[config.mk]
export PLATFORM = ihp-sg13g2
export DESIGN_NAME = timer_counter_cmp
export DESIGN_NICKNAME = d
export VERILOG_FILES = /design/src/rtl/timer_counter_cmp.sv
export SDC_FILE = /design/constraint.sdc
export NUM_CORES = 1
export LEC_CHECK = 0
export ABC_CLOCK_PERIOD_IN_PS = 1650
export BUFFER_PORTS_ARGS = -buffer_cell sg13g2_buf_4
export CORE_MARGIN = 22
export CORE_UTILIZATION = 57
export DETAILED_ROUTE_END_ITERATION = 10
export PLACE_DENSITY = 0.92
export SYNTH_ARGS = -nofsm -noshare
export SYNTH_HDL_FRONTEND = slang
export SYNTH_SLANG_ARGS = --single-unit
[constraint.sdc]
create_clock -name clk -period 1.65 [get_ports clk]
set_input_delay 0.2475 -clock clk [delete_from_list [all_inputs] [get_ports clk]]
set_output_delay 0.2475 -clock clk [all_outputs]
set_load 0.03 [all_outputs]
[src/rtl/timer_counter_cmp.sv]
// 64-bit timer counter with software-loadable halves, 64-bit compare and sticky maskable interrupt.
// Latency: cnt/cmp update one cycle after strobe/enable; int_st rises one cycle after cnt==cmp.
// Backpressure: none; strobes are accepted every cycle, writes override increment and disable-clear.
module timer_counter_cmp #(
  parameter logic [63:0] CNT_RST_VAL = 64'h0,
  parameter logic [63:0] CMP_RST_VAL = 64'hFFFF_FFFF_FFFF_FFFF
) (
  input  logic        clk,
  input  logic        rst_n,
  input  logic        cnt_en,
  input  logic        timer_en,
  input  logic        wr_cnt_lo,
  input  logic        wr_cnt_hi,
  input  logic        wr_cmp_lo,
  input  logic        wr_cmp_hi,
  input  logic [31:0] wdata,
  input  logic        int_en,
  input  logic        int_st_clr,
  output logic [63:0] cnt,
  output logic [63:0] cmp,
  output logic        int_st,
  output logic        tim_int
);

  logic        timer_en_d;
  logic        disable_evt;
  logic        cnt_wr;
  logic        cnt_inc;
  logic        match;
  logic [63:0] cnt_next;
  logic [63:0] cmp_next;

  // A 1->0 edge of timer_en clears the counter; cnt_en only counts while the timer is enabled.
  assign disable_evt = timer_en_d & ~timer_en;
  assign cnt_wr      = wr_cnt_lo | wr_cnt_hi;
  assign cnt_inc     = cnt_en & timer_en;

  // Match is taken from registered values so int_st lags the equality by exactly one cycle.
  assign match = (cnt == cmp);

  // Counter next-state: any half write freezes the whole 64 bits except the written half(s).
  always_comb begin
    cnt_next = cnt;
    if (cnt_wr) begin
      if (wr_cnt_lo) cnt_next[31:0]  = wdata;
      if (wr_cnt_hi) cnt_next[63:32] = wdata;
    end else if (disable_evt) begin
      cnt_next = CNT_RST_VAL;
    end else if (cnt_inc) begin
      cnt_next = cnt + 64'd1;
    end
  end

  // Compare next-state: each half loads independently, unaffected by timer_en.
  always_comb begin
    cmp_next = cmp;
    if (wr_cmp_lo) cmp_next[31:0]  = wdata;
    if (wr_cmp_hi) cmp_next[63:32] = wdata;
  end

  // Counter, compare and enable-history registers.
  always_ff @(posedge clk or negedge rst_n) begin
    if (!rst_n) begin
      cnt        <= CNT_RST_VAL;
      cmp        <= CMP_RST_VAL;
      timer_en_d <= 1'b0;
    end else begin
      cnt        <= cnt_next;
      cmp        <= cmp_next;
      timer_en_d <= timer_en;
    end
  end

  // Sticky status: a live match always re-asserts it, so a clear only lands once cnt moves off cmp.
  always_ff @(posedge clk or negedge rst_n) begin
    if (!rst_n) begin
      int_st <= 1'b0;
    end else if (match) begin
      int_st <= 1'b1;
    end else if (int_st_clr) begin
      int_st <= 1'b0;
    end
  end

  // Interrupt line is masked combinationally so int_en takes effect in the same cycle.
  assign tim_int = int_st & int_en;

endmodule

======== After elaboration in Yosys (flattened, before gate mapping) ========
Cells that the tools add are included.
word-level totals
  register bits after elaboration ......... 130
  input port bits ......................... 42
  output and inout bits ................... 130
  logic and storage cells ................. 26
cells by class
  add/subtract/negate cells ............... 1
  eq/ne operators ......................... 3
  muxes and demuxes ....................... 7
  bitwise gates (word level) .............. 5
  reductions and logical operators ........ 4
operators by type and width
  cell                   number
  $mux 64                3
  $add 64x1->64 const B  1
  $eq 64x64->1           1
  $mux 32                2
  $ne 2x2->1 const B     2
  $reduce_and 2->1       2
  $and 1x1->1            3
  $reduce_bool 3->1      1
  $mux 1                 2
  $reduce_bool 2->1      1
  $not 1->1              1
  $or 1x1->1             1

======== Longest topological paths before layout ========
Gate-level depths: netlist (run 1).
  word-level depth ........................ 4
  gate-level depth with buffers ........... 9

======== Worst setup path after synthesis (run 1) ========
Ideal clock, no wire load.
  path type ............................... register -> register
  start ................................... register cnt[31]
  end ..................................... register cnt[45]
  setup time .............................. 0.120 ns
  arrival ................................. 1.408 ns
  data required time ...................... 1.530 ns
  path slack .............................. 0.122 ns
  cell stages (with the launch flop) ...... 10
  path buffers ............................ 4
  clock period less this slack ............ 1.528 ns
  path through ............................ dfrbpq_1 buf_4 nand4_1 buf_4 nor4_1 buf_8 nand4_1 buf_2 or4_2 nand3_1
on the way
  word-level cells in the longest chain between the ends .. 4
RTL lines
  item                    RTL line  text
  start, declared         19        output logic [63:0] cnt,
  start signal, assigned  68        cnt <= cnt_next;
  $add 64x1->64           50        cnt_next = cnt + 64'd1;
  $mux 64                 49        end else if (cnt_inc) begin
  $mux 64                 47        end else if (disable_evt) begin
  $mux 64                 44        if (cnt_wr) begin
Every way passes these cells. The select of a mux whose other input is x is not followed.
A chain may end at the register's enable or synchronous reset.

======== Worst setup path after layout (run 1) ========
  start ................................... register cnt[3]
  end ..................................... register cnt[27]
Same word-level chain as after synthesis.

==> out/results.ini, run 1 <==
[outcome]
status=complete, but fails checks
violations=max-fanout violations, negative setup slack

[die]
num_rows=42
die-area_sq_mm=0.0422
ios=172
taps=0
die_h_um=205
core_area_sq_mm=0.0256
dieWidth_um=205
initial_core_util_pct=58.0

[setup_path]
crit-reg2reg-launch=cnt[3]$_DFFE_PN0P_
crit_chain=nand4_1 -> nor4_2 -> buf_1 -> buf_1 -> and2_1 -> a22oi_1 -> o21ai_1
critPathSlowestCell=nand4_1
start_kind=flip-flop
crit_arrival_ns=1.90
crit_buf_inv=2
end_kind=flip-flop
crit_type=reg2reg
critPathLaunch=cnt[3]$_DFFE_PN0P_
cp_top_family=simple AND/OR/NAND/NOR gates
critPathMaxFanout=8
critPathMaxStageDelay_ns=0.27
crit_required_ns=1.84
cp_common_cell=buf_1

[cts]
cts_tree=done
cts-root-buf=buf_8
clkLatencyLatePin_ns=0.37
path_clk_slew_ns=0.03
numCtsBuffers=49
cts_sinks=130
htreeDepth=5
cts_buffer_depth=3

[detailed_routing]
drt-initial-drc-count=1032
vias=9010
wirelength_um=44100
via_per_inst=7.13
antenna_left=0
wl_per_cell_um=34.9
drtPass1Iterations=5
drcViolationCount=0

[synth]
syn_area_sq_mm=0.0148
syn_nets=1023
avgSynthCellArea_sq_um=15.1
muxShareOfSynthArea_pct=0.611
ys_warn_count=1
synth.most_common_cell=dfrbpq_1
synth-seq-area-share_pct=42.9
synthCells=981
synth_xor_area_share_pct=6.26
synth_area_leaders=dfrbpq_1 (43%), xor2_1 (6.3%), o21ai_1 (5.1%), nand3_1 (4.8%), nand4_1 (4.6%)
synth_seq_cells=130
yosys.area.top_type=dfrbpq_1
synth_top_area_share_pct=42.9
synth_comb_area_leader=simple AND/OR/NAND/NOR gates
synth_common_cells=dfrbpq_1 (130), inv_1 (85), o21ai_1 (83)
synth_compound_area_share_pct=12.0
synthSimpleGateAreaFrac_pct=25.9
synth_flop_cell=dfrbpq_1
ys_types=31

[sta]
hold_violations=0
finalCriticalPeriod_ns=1.71
max_freq_mhz=586
holdWs_ns=0.0312
tightest_slew_ns=0.471
clock_skew_ns=0.0174
post-route-worst-setup-slack_ns=-0.0560
drv_fanout=1
final.period_utilization_pct=103
slew_headroom_pct=81.2
drv_slew=0
setup_viol=4

[layout]
area_growth_pct=26.6
insertedDiodeCount=0
fill_cells=1034
layout-drive-gt1-share_pct=19.8
layout.cells.non_filler=1264
final-seq-area_sq_mm=0.00637
final_util_pct=73.4
final_nets=1306
multi_input_area_sq_mm=0.00665

[place]
io_buffers=171
dpl.hpwl_um=32400
place.gp.congestion=0.552
post-place-ws_ns=0.0217
dp_cells=1200

[worst_hold_path]
hold_class=in2reg
min-delay-start=wdata[31]

[global_routing]
grt_pass1_vias=8227
track_usage_pct=13.4
overflow=0
grt_max_degree=17
grt_pass1_wl_um=63000
antenna_found_initial=0

[power_and_ir_drop]
ir_drop_mv=13.1
p_per_area_mw_per_mm2=571
p_leak_uw=0.600

[run]
drv_cap=0

-- power by group --
part           total (uW)  switching [uW]  internal [uW]
clock network        4150            1270           2880
registers            4780             211           4570
logic                1800            1110            694
-- area by class of cell --
type | instances | share of cell area (%)
Multi-Input combinational cell | 654 | 35.4
Timing Repair Buffer | 344 | 20.2
Sequential cell | 130 | 33.9
Inverter | 85 | 2.46
Clock inverter | 2 | 0.0579
Clock buffer | 49 | 8.00
-- per-layer routing --
metal	vias up	track usage (%)	wire length [um]
Metal4	28	1.59	5800
Metal2	4153	32.6	18800
Metal5	-	0.0331	202
Metal3	792	20.7	19300
Metal1	4037	-	-
-- registers in the layout, summed over array words and instances (netlist names) --
signal	count
cmp	64
timer_en_d	1
cnt	64
int_st	1
-- repair_timing --
action / CTS / global route
pin swaps: 2 / 7
resized for setup: 0 / 4
setup buffers: 1 / 11
endpoints found under the setup margin: 2 / 24
hold buffers: 1 / 0
hold endpoints to repair: 1 / 0
-- worst register-to-register path: stages (launching register included) --
cell and delay [ns]:
dfrbpq_1 0.18, nand4_1 0.27, nor4_2 0.25, buf_1 0.22, buf_1 0.14, and2_1 0.16, a22oi_1 0.10, o21ai_1 0.20
-- cells in the final DEF, fill, tap and decap left out --
| master | count |
|---|---|
| buf_4 | 173 |
| buf_1 | 152 |
| dfrbpq_1 | 129 |
| inv_1 | 87 |
| o21ai_1 | 83 |
| nand3_1 | 78 |
| nor2_1 | 67 |
| xor2_1 | 64 |
| nand4_1 | 63 |
| a22oi_1 | 50 |
| a21oi_1 | 49 |
| nand2b_1 | 44 |
| nand2_1 | 34 |
| buf_8 | 33 |
| and2_1 | 26 |
| or4_1 | 21 |
| buf_2 | 18 |
| nor3_1 | 17 |
| buf_16 | 16 |
| nor4_1 | 14 |
| or2_1 | 6 |
| nor4_2 | 6 |
| mux2_1 | 5 |
| nor2b_1 | 5 |
| and4_1 | 5 |
| nand3b_1 | 5 |
| a21o_1 | 3 |
| and3_1 | 3 |
| or3_1 | 3 |
| nand2_2 | 2 |
| or4_2 | 1 |
| dfrbpq_2 | 1 |
| dlygate4sd3_1 | 1 |
-- worst paths after layout --
kind                                        to  slack [ns]  depth (start not counted)
setup / recovery           cnt[27]$_DFFE_PN0P_       -0.06                          7
hold / removal             cmp[63]$_DFFE_PN1P_        0.03                          2
setup reg to reg           cnt[27]$_DFFE_PN0P_       -0.06                          7
hold reg to reg            cmp[62]$_DFFE_PN1P_        0.32                          2
max in group asynchronous  cmp[25]$_DFFE_PN1P_        1.00                          3
min in group asynchronous  cnt[40]$_DFFE_PN0P_        0.26                          2
-- through the flow --
step / total power, uW / TNS, ns / instance area (sq um)
2_1_floorplan: 5800 / 0 / 14800
3_3_place_gp: 6490 / 0 / 17100
3_5_place_dp: 6540 / 0 / 17100
4_1_cts: 10700 / 0 / 18700
5_1_grt: 11000 / -0.257 / 18800
6_report: 10700 / -0.0731 / 18800
-- kinds of logic after synthesis --
| family | Yosys count |
|---|---|
| and+or+nand+nor | 400 |
| buffers and inverters | 197 |
| AOI/OAI and AO/OA | 185 |
| DFF | 130 |
| xor gates and xnor gates | 64 |
| muxes | 5 |
(Power assumes the default switching activity.)
==> run 2, diff against run 1 <==
ABC_CLOCK_PERIOD_IN_PS = 1810   (was 1650)
RECOVER_POWER = 50   (was default)
clock period = 1.81 ns   (was 1.65 ns; I/O delays follow)
==> run 2 against run 1 <==
  * The flow finishes with violations (max-fanout violations)
  * Worst hold slack improved by 0.018 ns
  * Clock skew decreased by 0.0029 ns
  * Routed wire length decreased by 5.6%
  * Critical path type unchanged
  * Largest cell class unchanged
  * Largest power group unchanged
==> out/results.ini, run 2 (synthesis gave the netlist of run 1 again) <==
[sta]
final.period_utilization_pct=94.8  ; -8.6 points
rsz0062_at_grt=false
finalSetupTns_ns=0  ; +0.0731 ns
tightest_slew_ns=0.402  ; -0.0688 ns
slew_headroom_pct=84.0  ; +2.7 points
setup_viol=0  ; -4
hold_violations=0  ; unchanged
drv_fanout=1  ; unchanged
clock_skew_ns=0.0145  ; -0.00292 ns
drv_slew=0  ; unchanged
max_freq_mhz=583  ; -0.62%
holdWs_ns=0.0492  ; +0.0180 ns
finalCriticalPeriod_ns=1.72  ; +0.0106 ns

[power_and_ir_drop]
ir_drop_mv=7.27  ; -45%
p_comb_share_pct=16.1  ; -0.7 points
power.internal_uw=7400  ; -9.1%
swShare_pct=23.6  ; -0.58 points
clockPowerShare_pct=38.5  ; about the same
p_per_area_mw_per_mm2=523  ; -8.5%
p_leak_uw=0.607  ; +1.2%
p_sw_uw=2280  ; -12%
p_seq_share_pct=45.4  ; +0.8 points

[detailed_routing]
dr_wl_metal4_um=4080  ; -30%
wl_metal3_um=18600  ; -3.8%
antenna_left=0  ; unchanged
drt-initial-drc-count=688  ; -33%
drcViolationCount=0  ; unchanged
vias=8517  ; -5.5%
wl_metal2_um=18900  ; +0.46%
via_per_inst=6.90  ; -3.3%
wirelength_um=41600  ; -5.6%
drtPass1Iterations=5  ; unchanged
wl_per_cell_um=33.7  ; -3.4%

[outcome]
violations=max-fanout violations
status=complete, but fails checks

[die]
dieWidth_um=205  ; unchanged
initial_core_util_pct=58.0  ; unchanged
taps=0  ; unchanged
num_rows=42  ; unchanged
die-area_sq_mm=0.0422  ; unchanged
ios=172  ; unchanged
die_h_um=205  ; unchanged
core_area_sq_mm=0.0256  ; unchanged

[setup_path]
end_kind=flip-flop
start_kind=flip-flop
crit_arrival_ns=1.97  ; +0.07 ns
crit_required_ns=2.06  ; +0.22 ns
critPathMaxFanout=7  ; -1
crit_type=reg2reg

[run]
drv_cap=0  ; unchanged

[layout]
area_growth_pct=24.8
layout.cells.non_filler=1235  ; -2.3%
final_util_pct=72.4  ; -1.0 points
layout-drive-gt1-share_pct=18.9  ; -0.83 points
mostFrequentLayoutCells=buf_4 (170), buf_1 (137), dfrbpq_1 (130), inv_1 (87), o21ai_1 (83)
insertedDiodeCount=0  ; unchanged
layout_commonest_cell=buf_4
largest_registers=cmp: 64 flops, cnt: 64 flops
final_nets=1277  ; -2.2%

[cts]
clkLatencyLatePin_ns=0.38  ; about the same
cts_tree=done
htreeDepth=5  ; unchanged
path_clk_slew_ns=0.03  ; about the same
numCtsBuffers=49  ; unchanged
cts-root-buf=buf_8
cts_buffer_depth=3  ; unchanged
cts_sinks=130  ; unchanged

[global_routing]
overflow=0  ; unchanged
grt_pass1_vias=8147  ; -0.97%
antenna_found_initial=0  ; unchanged
track_usage_pct=13.0  ; -0.38 points
grt_pass1_wl_um=61700  ; -2.0%
grt_max_degree=17  ; unchanged

[place]
dpl.hpwl_um=31800  ; -1.7%
dp_cells=1178  ; -1.8%
io_buffers=171  ; unchanged
place.gp.congestion=0.552  ; about the same

[worst_hold_path]
hold_class=in2reg

run 2: cell types whose count changed in the layout (fill, tap and decap cells not counted):
cell | before | now
nor4_2 | 6 | 5
nor4_1 | 14 | 15
buf_2 | 18 | 7
buf_4 | 173 | 170
buf_1 | 152 | 137
dfrbpq_1 | 129 | 130
dfrbpq_2 | 1 | 0
run 2: worst max-delay path, cell delays in order (launching register included):
cell and delay [ns]:
dfrbpq_1 0.26, nand4_1 0.14, buf_4 0.13, buf_1 0.13, nor4_2 0.34, nand4_1 0.35
o21ai_1 0.15, nand3_1 0.10
run 2: path summary, 6_finish.rpt:
path / start / end / cells past startpoint / slack, ns
min: int_st_clr / int_st$_DFFE_PN0P_ / 2 / 0.05
max in group asynchronous: rst_n / cnt[25]$_DFFE_PN0P_ / 3 / 1.03
min in group asynchronous: rst_n / cmp[21]$_DFFE_PN1P_ / 2 / 0.42
max reg2reg: cnt[2]$_DFFE_PN0P_ / cnt[52]$_DFFE_PN0P_ / 7 / 0.09
max: cnt[2]$_DFFE_PN0P_ / cnt[52]$_DFFE_PN0P_ / 7 / 0.09
min reg2reg: int_st$_DFFE_PN0P_ / int_st$_DFFE_PN0P_ / 2 / 0.31
run 2: timing repair:
item	in CTS	in global routing
hold buffers	0	1
setup buffers	0	5
setup endpoints to repair	0	13
gates resized for setup	0	1
endpoints found under the hold margin	0	1
run 2: through the flow:
step           total power [uW]  area (sq um)  setup slack, ns
3_5_place_dp               5940         17000           0.0976
2_1_floorplan              5290         14800            0.282
5_1_grt                    9940         18500           0.0377
3_3_place_gp               5900         17000            0.141
4_1_cts                    9650         18500           0.0685
6_report                   9690         18500           0.0934
run 2: cell type report:
cell class	count	area, sq um
clock buffer	49	1500
clock inverter	2	10.9
fill	1086	7070
inverter	85	463
multi-input combinational	654	6640
sequential	130	6370
timing repair buffer	315	3540
run 2: power groups by stage:
stage	Clock, uW	Sequential (uW)	Combinational (uW)
final	3730	4400	1560
after global routing	3850	4420	1670
after CTS	3710	4390	1550
after detailed placement	0	4410	1530
after global placement	0	4400	1500
after floorplan	0	4460	824
run 2: layer usage:
metal	part of all wire (%)	vias to the layer above	track usage [%]
Metal5	0.23	-	0
Metal4	9.8	21	0.884
Metal3	45	591	20.5
Metal2	45	3913	31.9
Metal1	-	3992	-
==> run 3, diff against run 2 <==
PLACE_DENSITY = 0.83   (was 0.92)
==> run 3 against run 2 <==
  * The run still ends with max-fanout violations unresolved
  * First-iteration DRC count shrank 16%
  * Critical path depth unchanged
  * Sequential share of layout area shrank 0.14 points
  * Power shrank 0.41%
  * Largest cell class unchanged
  * Sequential power about the same
==> out/results.ini, run 3 (synthesis gave the netlist of run 1 again) <==
[cts]
cts-root-buf=buf_8
cts_sinks=130  ; unchanged
clkLatencyLatePin_ns=0.37  ; about the same
htreeDepth=5  ; unchanged
numCtsBuffers=49  ; unchanged
path_clk_slew_ns=0.02  ; about the same
cts_tree=done
cts_buffer_depth=3  ; unchanged

[sta]
rsz0062_at_grt=false
finalCriticalPeriod_ns=1.68  ; -0.0367 ns
max_freq_mhz=595  ; +2.2%
clock_skew_ns=0.0143  ; -0.000136 ns
drv_fanout=1  ; unchanged
final.period_utilization_pct=92.8  ; -2.0 points
tightest_slew_ns=0.394  ; -0.00820 ns
drv_slew=0  ; unchanged
post-route-worst-setup-slack_ns=0.130  ; +0.0367 ns
holdWs_ns=0.0602  ; +0.0110 ns
finalSetupTns_ns=0  ; unchanged
slew_headroom_pct=84.3  ; +0.33 points
hold_violations=0  ; unchanged
setup_viol=0  ; unchanged

[die]
dieWidth_um=205  ; unchanged
core_area_sq_mm=0.0256  ; unchanged
ios=172  ; unchanged
initial_core_util_pct=58.0  ; unchanged
taps=0  ; unchanged
num_rows=42  ; unchanged
die_h_um=205  ; unchanged
die-area_sq_mm=0.0422  ; unchanged

[place]
place.gp.congestion=0.551  ; -0.24%
dpl.hpwl_um=31800  ; -0.22%
io_buffers=171  ; unchanged
dp_cells=1191  ; +1.1%
post-place-ws_ns=0.0806  ; -0.0170 ns
post_dp_cell_area_sq_mm=0.0171  ; +0.71%

[layout]
largest_registers=cmp: 64 flops, cnt: 64 flops
final_nets=1287  ; +0.78%
area_growth_pct=25.3
layout.cells.non_filler=1245  ; +0.81%
insertedDiodeCount=0  ; unchanged
layout_commonest_cell=buf_4
layout-drive-gt1-share_pct=18.8  ; -0.15 points
mostFrequentLayoutCells=buf_4 (168), buf_1 (147), dfrbpq_1 (130), inv_1 (87), o21ai_1 (83)
postLayoutCellArea_sq_mm=0.0186  ; +0.41%
fill_cells=1171  ; +7.8%

[power_and_ir_drop]
ir_drop_mv=9.79  ; +35%
p_seq_share_pct=45.3  ; about the same
p_per_area_mw_per_mm2=518  ; -0.82%
clockPowerShare_pct=38.3  ; -0.2 points
p_leak_uw=0.583  ; -3.9%
swShare_pct=23.2  ; -0.38 points
power.internal_uw=7410  ; about the same
p_comb_share_pct=16.4  ; +0.3 points
p_sw_uw=2240  ; -2.0%

[setup_path]
crit_chain=nand4_1 -> buf_1 -> nor4_1 -> buf_1 -> nand4_1 -> or4_1 -> nand3_1
critPathMaxFanout=7  ; unchanged
critPathMaxStageDelay_ns=0.28  ; -0.07 ns
start_kind=flip-flop
crit_required_ns=2.06  ; about the same
crit_arrival_ns=1.93  ; -0.04 ns
end_kind=flip-flop
crit_type=reg2reg
critPathSlowestCell=nand4_1

[outcome]
status=complete, but fails checks
violations=max-fanout violations

[global_routing]
overflow=0  ; unchanged
grt_pass1_wl_um=59700  ; -3.3%
antenna_found_initial=0  ; unchanged
track_usage_pct=12.5  ; -0.45 points
grt_pass1_vias=8045  ; -1.3%
grt_max_degree=17  ; unchanged

[detailed_routing]
wl_metal2_um=18400  ; -2.7%
wirelength_um=40400  ; -3.0%
wl_metal3_um=18800  ; +1.2%
vias=8282  ; -2.8%
via_per_inst=6.65  ; -3.5%
drcViolationCount=0  ; unchanged
dr_wl_metal4_um=3140  ; -23%
drt-initial-drc-count=579  ; -16%
antenna_left=0  ; unchanged
wl_per_cell_um=32.4  ; -3.8%
drtPass1Iterations=5  ; unchanged

[worst_hold_path]
hold_class=in2reg

[run]
drv_cap=0  ; unchanged

-- run 3: worst paths after layout --
kind | from | to | slack, ns | cells past startpoint
max | cnt[11]$_DFFE_PN0P_ | cnt[25]$_DFFE_PN0P_ | 0.13 | 7
min | wdata[28] | cmp[60]$_DFFE_PN1P_ | 0.06 | 2
max reg2reg | cnt[11]$_DFFE_PN0P_ | cnt[25]$_DFFE_PN0P_ | 0.13 | 7
min reg2reg | int_st$_DFFE_PN0P_ | int_st$_DFFE_PN0P_ | 0.31 | 2
max in group asynchronous | rst_n | cnt[4]$_DFFE_PN0P_ | 0.89 | 4
min in group asynchronous | rst_n | cmp[40]$_DFFE_PN1P_ | 0.49 | 2
-- run 3: power by group through the flow --
stage	Clock, uW	Sequential [uW]	Combinational (uW)
finish	3690	4370	1580
global route	3830	4400	1690
CTS	3690	4370	1580
detailed placement	0	4390	1560
global placement	0	4380	1550
floorplan	0	4460	824
-- run 3: critical path, delay by kind of cell (launching register included) --
family        cells  cell delay [ns]
buf+inv           2             0.38
simple gates      5             0.94
flops             1             0.23
-- run 3: layer usage --
metal	up-vias	part of all wire [%]	global-route usage (%)
Metal4	9	7.8	0.853
Metal1	4020	-	-
Metal5	-	0.21	0.0414
Metal2	3784	45	29.5
Metal3	469	47	20.7
-- run 3: layout make-up --
type	count	area [sq um]	area share [%]
multi-input combinational	654	6640	35.7
clock buffer	49	1500	8.08
clock inverter	2	10.9	0.0585
timing repair buffer	325	3620	19.4
sequential	130	6370	34.2
inverter	85	463	2.49
-- run 3: what timing repair did --
| item | CTS | global route |
|---|---|---|
| resized for setup | 0 | 0 |
| endpoints found under the setup margin | 0 | 20 |
| setup buffers | 0 | 2 |
| hold buffers | 1 | 0 |
| endpoints found under the hold margin | 1 | 0 |
-- run 3: per-stage QoR --
stage          total power (uW)  util [%]
6_report                   9650      72.7
5_1_grt                    9920      72.7
4_1_cts                    9640      72.7
3_5_place_dp               5950      66.7
3_3_place_gp               5920      66.7
2_1_floorplan              5290         -
